--- config.mk ---
export PLATFORM = ihp-sg13g2
export DESIGN_NAME = merge
export DESIGN_NICKNAME = d
export VERILOG_FILES = /design/src/rtl/merge.sv
export SDC_FILE = /design/constraint.sdc
export NUM_CORES = 1
export LEC_CHECK = 0
export BUFFER_PORTS_ARGS = -buffer_cell sg13g2_buf_4
export CORE_MARGIN = 20
export CORE_UTILIZATION = 24
export CTS_BUF_LIST = sg13g2_buf_8
export CTS_CLUSTER_DIAMETER = 50
export DETAILED_ROUTE_END_ITERATION = 12
export PLACE_DENSITY = 0.68
export SETUP_SLACK_MARGIN = 0.02
export SLEW_MARGIN = 20
export SYNTH_ARGS = -nofsm -noshare
export SYNTH_HDL_FRONTEND = slang
export SYNTH_SLANG_ARGS = --single-unit
--- constraint.sdc ---
create_clock -name clk -period 0.8 [get_ports clk]
set_input_delay 0 -clock clk [delete_from_list [all_inputs] [get_ports clk]]
set_output_delay 0 -clock clk [all_outputs]
set_load 0.01 [all_outputs]
--- src/rtl/merge.sv ---
// merge -- N-to-1 native-bus merger.
//
// Several native-bus masters share one slave port. A registered arbiter picks
// one requesting master while IDLE, then passes that master's request straight
// through to the slave and routes the slave response straight back to it until
// the slave's ready. The FSM returns to IDLE after every transaction, so the
// slave sees exactly one valid per granted transaction.
//
// Ports:
//   clk     in   rising-edge clock
//   rst     in   asynchronous active-high reset
//   m_req   in   N_MASTERS request slices, master i at slice i,
//                each {valid, addr[ADDR_W], wdata[32], wstrb[4]}
//   m_resp  out  N_MASTERS response slices, each {rdata[32], ready}
//   s_req   out  request to the shared slave (same layout as one m_req slice)
//   s_resp  in   response from the shared slave ({rdata[32], ready})
//
// Build option:
//   MERGE_RR_EN defined   -> round-robin arbitration starting after the last
//                            completed grant (last-grant register present)
//   MERGE_RR_EN undefined -> fixed priority, lowest master index wins
module merge #(
   parameter int N_MASTERS   = 2,
   parameter int ADDR_W      = 32,
   parameter int N_MASTERS_W = $clog2(N_MASTERS)
) (
   input  logic                             clk,
   input  logic                             rst,
   input  logic [N_MASTERS*(ADDR_W+37)-1:0] m_req,
   output logic [N_MASTERS*33-1:0]          m_resp,
   output logic [ADDR_W+36:0]               s_req,
   input  logic [32:0]                      s_resp
);
   localparam int REQ_W  = ADDR_W + 37;
   localparam int RESP_W = 33;

   typedef enum logic [0:0] { IDLE = 1'b0, BUSY = 1'b1 } state_t;

   state_t                 state_r;
   state_t                 state_nx_s;
   logic [N_MASTERS_W-1:0] grant_r;
   logic [N_MASTERS_W-1:0] grant_nx_s;
   logic [N_MASTERS_W-1:0] winner_s;
   logic [N_MASTERS-1:0]   valid_s;
   logic                   any_valid_s;
   logic                   ready_s;
   logic [REQ_W-1:0]       granted_req_s;
`ifdef MERGE_RR_EN
   logic [N_MASTERS_W-1:0] last_r;
   logic [N_MASTERS_W-1:0] last_nx_s;
`endif

   assign ready_s     = s_resp[0];
   assign any_valid_s = |valid_s;

`ifdef MERGE_RR_EN
   // First requester found scanning upward from last+1, wrapping at N_MASTERS.
   function automatic logic [N_MASTERS_W-1:0] rr_pick(input logic [N_MASTERS-1:0]   v,
                                                      input logic [N_MASTERS_W-1:0] last);
      logic [N_MASTERS_W-1:0] pick;
      logic                   found;
      logic                   hit;
      int                     idx;
      pick  = '0;
      found = 1'b0;
      for (int k = 1; k <= N_MASTERS; k++) begin
         idx   = (int'(last) + k) % N_MASTERS;
         hit   = v[idx] & ~found;
         pick  = hit ? N_MASTERS_W'(idx) : pick;
         found = found | hit;
      end
      return pick;
   endfunction
`else
   // Lowest-index requester; scanning downward lets the lowest index overwrite.
   function automatic logic [N_MASTERS_W-1:0] fixed_pick(input logic [N_MASTERS-1:0] v);
      logic [N_MASTERS_W-1:0] pick;
      pick = '0;
      for (int i = N_MASTERS - 1; i >= 0; i--) begin
         pick = v[i] ? N_MASTERS_W'(i) : pick;
      end
      return pick;
   endfunction
`endif

   // Extract per-master valid bits and select the granted master's request.
   always_comb begin
      valid_s       = '0;
      granted_req_s = '0;
      for (int i = 0; i < N_MASTERS; i++) begin
         valid_s[i]    = m_req[i*REQ_W + REQ_W - 1];
         granted_req_s = (grant_r == N_MASTERS_W'(i)) ? m_req[i*REQ_W +: REQ_W] : granted_req_s;
      end
   end

   // Arbitration winner, only consumed in IDLE.
   always_comb begin
`ifdef MERGE_RR_EN
      winner_s = rr_pick(valid_s, last_r);
`else
      winner_s = fixed_pick(valid_s);
`endif
   end

   // Next-state logic: grant in IDLE, release on ready or on a dropped valid.
   always_comb begin
      state_nx_s = state_r;
      grant_nx_s = grant_r;
`ifdef MERGE_RR_EN
      last_nx_s  = last_r;
`endif
      case (state_r)
         IDLE: begin
            if (any_valid_s) begin
               state_nx_s = BUSY;
               grant_nx_s = winner_s;
            end else begin
               state_nx_s = IDLE;
            end
         end
         BUSY: begin
            if (ready_s) begin
               // Completed transaction: it becomes the round-robin reference.
               state_nx_s = IDLE;
`ifdef MERGE_RR_EN
               last_nx_s  = grant_r;
`endif
            end else if (!granted_req_s[REQ_W-1]) begin
               // Master abandoned its request; nothing delivered, history kept.
               state_nx_s = IDLE;
            end else begin
               state_nx_s = BUSY;
            end
         end
         default: begin
            state_nx_s = IDLE;
         end
      endcase
   end

   // State, grant and (round-robin) last-grant registers.
   always_ff @(posedge clk or posedge rst) begin
      if (rst) begin
         state_r <= IDLE;
         grant_r <= '0;
`ifdef MERGE_RR_EN
         last_r  <= N_MASTERS_W'(N_MASTERS - 1);
`endif
      end else begin
         state_r <= state_nx_s;
         grant_r <= grant_nx_s;
`ifdef MERGE_RR_EN
         last_r  <= last_nx_s;
`endif
      end
   end

   // Output routing: depends on m_req only through s_req, never into m_resp.
   always_comb begin
      s_req  = '0;
      m_resp = '0;
      if (state_r == BUSY) begin
         s_req = granted_req_s;
         for (int i = 0; i < N_MASTERS; i++) begin
            m_resp[i*RESP_W +: RESP_W] = (grant_r == N_MASTERS_W'(i)) ? s_resp : {RESP_W{1'b0}};
         end
      end else begin
         s_req  = '0;
         m_resp = '0;
      end
   end

endmodule
Word-level counts from Yosys, hierarchy flattened:

Cells that the tools add are included.

* bitwise logic cells: 1
* mux-type cells: 11
* reductions and logical operators: 2

Operator list (number)
* 69-bit 2-to-1 mux: 2
* 33-bit 2-to-1 mux: 2
* 66-bit 2-to-1 mux: 1
* 1-bit 2-to-1 mux: 5
* 1-bit case mux with 2 select lines: 1
* 2-bit AND reduction: 1
* 2-bit OR reduction: 1
* 1-bit inverter: 1

* logic and storage cells: 16
* output and inout port bits: 135
* input port bits: 173
* flip-flop bits (word level): 2

Longest topological paths before layout:

Gate-level depths: netlist (run 1).

* word-level depth: 4
* gate-level depth with buffers: 5
* depth with buffers taken out: 3

Worst setup path after synthesis (run 1):

Ideal clock, no wire load.

* path kind: register to register
* from: reg grant_r
* to: reg state_r
* clock period less this slack: 682 ps
* cell stages (with the launch flop): 6
* setup time: 121 ps
* required time: 679 ps
* arrival: 560 ps
* setup slack: 118 ps
* cell sequence: dfrbpq_1 buf_8 buf_8 mux2_1 nand2_1 nand2_1

* longest elaborated chain between the ends: 4

Ends and longest elaborated chain
* start, declared: line 41 `logic [N_MASTERS_W-1:0] grant_r;`
* start signal, assigned: line 151 `grant_r <= grant_nx_s;`
* 69-bit 2-to-1 mux: line 92 `granted_req_s = (grant_r == N_MASTERS_W'(i)) ? m_req[i*REQ_W +: REQ_W] : granted_req_s;`
* 1-bit 2-to-1 mux: line 128 `end else if (!granted_req_s[REQ_W-1]) begin`
* 1-bit 2-to-1 mux: line 122 `if (ready_s) begin`
* 1-bit case mux with 2 select lines: line 112 `case (state_r)`
* net state_nx_s: line 40 `state_t state_nx_s;`
* end signal, assigned: line 150 `state_r <= state_nx_s;`
* end, declared: line 39 `state_t state_r;`

The timed path passes the listed nets, and every way through them passes these cells.
A chain may end at the register's enable or synchronous reset.

Final worst setup path (run 1):

* from: reg grant_r
* to: out m_resp[15]

* longest elaborated chain between the ends: 2

Ends and longest elaborated chain
* 33-bit 2-to-1 mux: line 165 `m_resp[i*RESP_W +: RESP_W] = (grant_r == N_MASTERS_W'(i)) ? s_resp : {RESP_W{1'b0}};`
* 66-bit 2-to-1 mux: line 162 `if (state_r == BUSY) begin`
* end, declared: line 30 `output logic [N_MASTERS*33-1:0] m_resp,`

No other way between the ends.

==> results of run 1 <==
-- cell usage in the layout, fill, tap and decap left out, types with 11 or more instances in the layout --
cell type,count
and2_2,11
buf_4,212
a21oi_1,18
a21oi_2,52
nand2b_1,67
nand2_2,11
nand2_1,59
buf_16,15
buf_8,127
buf_2,15
and2_1,55
buf_1,14
-- metrics by stage --
| step | TNS (ps) | area, um2 |
|---|---|---|
| after floorplan | 0 | 2960 |
| after global routing | -15150 | 9890 |
| after CTS | -6370 | 8890 |
| after global placement | 0 | 7650 |
| after detailed placement | -453 | 7650 |
| final | -8190 | 9890 |
-- sequential cells by signal, indices dropped and copies added (netlist names) --
name     cells
grant_r      1
state_r      1
-- routing by layer --
layer / track usage (%) / part of all wire, % / vias to the layer above
Metal3: 17.8 / 43 / 74
Metal5: 0 / 0 / -
Metal2: 29.5 / 55 / 1589
Metal1: - / - / 1708
Metal4: 0 / 2.1 / 0
-- area by class of cell --
type / count / area [um2] / share of cell area [%]
clock buffers: 3 / 70.8 / 0.716
inverters: 3 / 21.8 / 0.220
multi-input cells: 279 / 2770 / 28.1
flip-flops and latches: 2 / 102 / 1.03
repair buffers: 380 / 6920 / 70.0
-- power by group through the flow --
| stage | Clock (mW) | Sequential, mW | Combinational, mW |
|---|---|---|---|
| finish | 0.336 | 0.202 | 7.67 |
| global route | 0.350 | 0.207 | 8.01 |
| CTS | 0.337 | 0.200 | 6.31 |
| detailed placement | 0 | 0.193 | 4.89 |
| global placement | 0 | 0.188 | 4.84 |
| floorplan | 0 | 0.183 | 2.21 |
-- worst max-delay path by stage --
stage                     startpoint          to  slack [ps]  cells past startpoint
after floorplan              grant_r     state_r         120                      5
after global placement       grant_r  m_resp[31]           9                      5
after detailed placement     grant_r  m_resp[23]         -40                      5
after CTS                    grant_r   s_req[21]        -110                      6
after global routing         grant_r  m_resp[15]        -200                      6
final                        grant_r  m_resp[15]        -140                      6
-- logic make-up (layout without fill, tap and decap cells) --
group           after synthesis  after routing  share of synthesized area [%]
flops                         2              2                           3.31
compound gates               71             71                           21.8
simple gates                207            207                           59.4
buf+inv                      33            386                           15.0
mux                           1              1                          0.613
-- timing repair --
action	4_1_cts	5_1_grt
gates cloned	0	0
pin swaps	73	53
setup buffers	9	8
resized for setup	136	133
endpoints found under the setup margin	131	137
hold buffers	0	0
==> flow_summary.toml, run 1 <==
[run_status]
status = "complete, but fails checks"
violations = "setup timing"

[place]
post-place-ws_ps = -40.9
io_buffers = 307
placedCellCount = 650
gp_congestion = 0.636
dp_hpwl_mm = 17.3

[pwr]
p_leak_nw = 293
power_switching_mw = 2.79
total_power_mw = 8.20
p_int_mw = 5.41
swShare_pct = 34.0
vdd_drop_max_v = 0.0231
seqPwrFrac_pct = 2.5
clock_power_share_pct = 4.1
cellPowerDensity_mw_per_mm2 = 830
p_comb_share_pct = 93.4

[sta]
slew_headroom_pct = 95.2
fin_skew_ps = 1.28
min_period_ps = 936
max_clock_freq_mhz = 1070
drv_fanout = 0
max_slew.worst_pin.slew_ps = 120
finalCritPeriodShare_pct = 117
setup_viol = 129
slew_violations = 0
hold_violations = 0
setup_slack_ps = -136
holdWs_ps = 43.4
rsz0062_at_grt = "true"

[worst_setup_path]
cp-end-kind = "primary output"
path_buf_inv = 4
rr_worst_depth = 6
r2r_start = "grant_r"
cp_cell_sequence = "buf_2 > nor2_2 > buf_8 > buf_8 > and2_1 > buf_8"
crit_arrival_ps = 940
rrSetupSlack_ps = -20
cp_common_cell = "buf_8"
path_class = "reg2out"
cp.required_ps = 800
critPathMaxFanout = 7
crit_path_top_delay_cell = "dfrbpq_2"
cp-start-kind = "flop"
critPathTopFamily = "buffers and inverters"
timing.rr.end = "state_r"
slowest_delay_ps = 210

[floorplanning]
num_rows = 28
core_mm2 = 0.0117
die_w_um = 151
well_tap_count = 0
initial_core_util_pct = 25.2
dieArea_mm2 = 0.0228
pin_count = 308
die_h_um = 151

[route]
wl_metal4_um = 468
firstDrtPassIters = 4
antenna_left = 0
drt-total-wl_mm = 21.9
avgViaCountPerCell = 5.05
wl_per_cell_um = 32.8
drt_iter0_drc = 161
vias = 3371
drc = 0
wl_metal2_mm = 12.1
routed-wl-metal3_mm = 9.35

[global_route]
grtUsageTotal_pct = 11.5
grt_antenna_before_repair = 0
overflow = 0
grt_pass1_wl_mm = 27.7
grt_max_degree = 9
grt_pass1_vias = 3274

[clock_tree]
cts_tree = "done"
clk_path_buf_depth = 2
numCtsBuffers = 3
h-tree-depth = 1
clkTransAtPathRegs_ps = 20
clock-sinks = 2
clock-root-buffer = "buf_8"
clk_latency_ps = 120

[synth]
synth_area_mm2 = 0.00296
synth_seq_cells = 2
synth_top_area_share_pct = 21.5
synthTopCellsByArea = "a21oi_1, nand2b_1, and2_1, nand2_1, buf_8"
syn-num-nets = 487
yosysSeqAreaShare_pct = 3.31
yosysWarnings = 1
syn-mean-instance-area_um2 = 9.42
ys_types = 16
ys_top_cells_by_count = "a21oi_1, nand2_1, nand2b_1, and2_1"
netlist.top_cell.by_area = "a21oi_1"
yosys_most_used_dff = "dfrbpq_1"
syn_inst = 314

[layout]
fillerInstances = 432
drive_gt1_share_pct = 67.3
final_net_count = 842
syn2layout_area_growth_pct = 234
utilization_pct = 84.3
final_cells = 667
antenna_cells = 0

[hold_path]
hold_path_class = "in2reg"
hold_start = "m_req[68]"
holdPathEnd = "grant_r"
whs_path_depth = 2

[job]
drv_cap = 0
(Power assumes the default switching activity.)
==> run 2, diff against run 1 <==
- CORE_UTILIZATION: 24 -> 32
- PLACE_DENSITY: 0.68 -> 0.84
- clock period: 0.8 -> 0.9 ns (I/O delays scaled with it)
==> run 2 against run 1 <==
  * The run now fails in global routing
  * Area after synthesis unchanged
  * Synthesized cell count stayed put
==> flow_summary.toml, run 2 <==
[floorplanning]
initial_core_util_pct = 34.0
die_w_um = 136
num_rows = 24
pin_count = 308
die_h_um = 136

[synth]
ys_top_cells_by_count = "a21oi_1, nand2_1, nand2b_1, and2_1"
netlist.top_cell.by_area = "a21oi_1"
syn-mean-instance-area_um2 = 9.42
synth_top_area_share_pct = 21.5
synthTopCellsByArea = "a21oi_1, nand2b_1, and2_1, nand2_1, buf_8"
ys_types = 16
syn-num-nets = 487
yosysSeqAreaShare_pct = 3.31
synth_seq_cells = 2
synth_area_mm2 = 0.00296
syn_inst = 314
yosysWarnings = 1
yosys_most_used_dff = "dfrbpq_1"

[global_route]
grt_max_degree = 9
grt_antenna_before_repair = 0

[clock_tree]
clock-root-buffer = "buf_8"
h-tree-depth = 1
numCtsBuffers = 3
clock-sinks = 2
clk_path_buf_depth = 2

[place]
gp_congestion = 0.660
io_buffers = 307
post-place-ws_ps = 33.8
dp_hpwl_mm = 17.7

[run_status]
error = "[ERROR DPL-0033] detailed placement checks failed during check placement."
status = "stopped before the end"
stop_stage = "global routing"

[sta]
crit_endpoint = "s_req[32]"
worstEpCategory = "output port"
run 2: repair_timing:
action | CTS
setup buffers | 3
gates resized for setup | 49
endpoints found under the setup margin | 119
hold buffers | 0
endpoints found under the hold margin | 0
pin swaps | 6
run 2: cell families after synthesis:
group | share of synthesized area [%]
multiplexers | 0.613
flip-flops | 3.31
buffers and inverters | 15.0
AO/OA/AOI/OAI | 21.8
AND/OR/NAND/NOR | 59.4
run 2: through the flow:
stage          util [%]  cell area [um2]  std cells
2_1_floorplan         -             2960        314
3_3_place_gp       85.7             7470        645
3_5_place_dp       85.7             7470        645
4_1_cts            89.7             7810        651
==> run 3, diff against run 2 <==
- CTS_BUF_LIST: sg13g2_buf_8 -> unset
- CTS_CLUSTER_DIAMETER: 50 -> unset
- PLACE_DENSITY: 0.84 -> unset
- PLACE_DENSITY_LB_ADDON: unset -> 0.15
- SETUP_SLACK_MARGIN: 0.02 -> unset
==> run 3 against run 2 <==
  * The run fails in clock tree synthesis
  * Area after synthesis stayed put
  * Synthesized cell count is the same
==> flow_summary.toml, run 3 <==
[run_status]
status = "stopped before the end"
stop_stage = "clock tree synthesis"
error = "[ERROR DPL-0033] detailed placement checks failed during check placement."

[floorplanning]
initial_core_util_pct = 34.0
pin_count = 308
num_rows = 24
die_w_um = 136
die_h_um = 136

[synth]
yosys_most_used_dff = "dfrbpq_1"
netlist.top_cell.by_area = "a21oi_1"
syn-num-nets = 487
synth_top_area_share_pct = 21.5
yosysSeqAreaShare_pct = 3.31
ys_types = 16
yosysWarnings = 1
synth_area_mm2 = 0.00296
syn_inst = 314
ys_top_cells_by_count = "a21oi_1, nand2_1, nand2b_1, and2_1"
synthTopCellsByArea = "a21oi_1, nand2b_1, and2_1, nand2_1, buf_8"
synth_seq_cells = 2
syn-mean-instance-area_um2 = 9.42

[place]
io_buffers = 307
dp_hpwl_mm = 17.6
gp_congestion = 0.640
post-place-ws_ps = -144

[clock_tree]
clock-sinks = 2
clock-root-buffer = "buf_4"
clk_path_buf_depth = 2
holdBufCountCts = 0
h-tree-depth = 1
numCtsBuffers = 3
cts_setup_buffers = 6
cts_resized = 129
## run 3: cell counts after synthesis
No cell type changed its count.
## run 3: through the flow
step	cell area (um2)	cells	setup TNS [ps]
detailed placement	7550	651	-3520
global placement	7530	648	0
floorplan	2960	314	0
## run 3: cell families after synthesis
family	count (synthesis)	share of synthesized area [%]
multiplexers	1	0.613
AO/OA/AOI/OAI	71	21.8
flip-flops	2	3.31
AND/OR/NAND/NOR	207	59.4
buffers and inverters	33	15.0
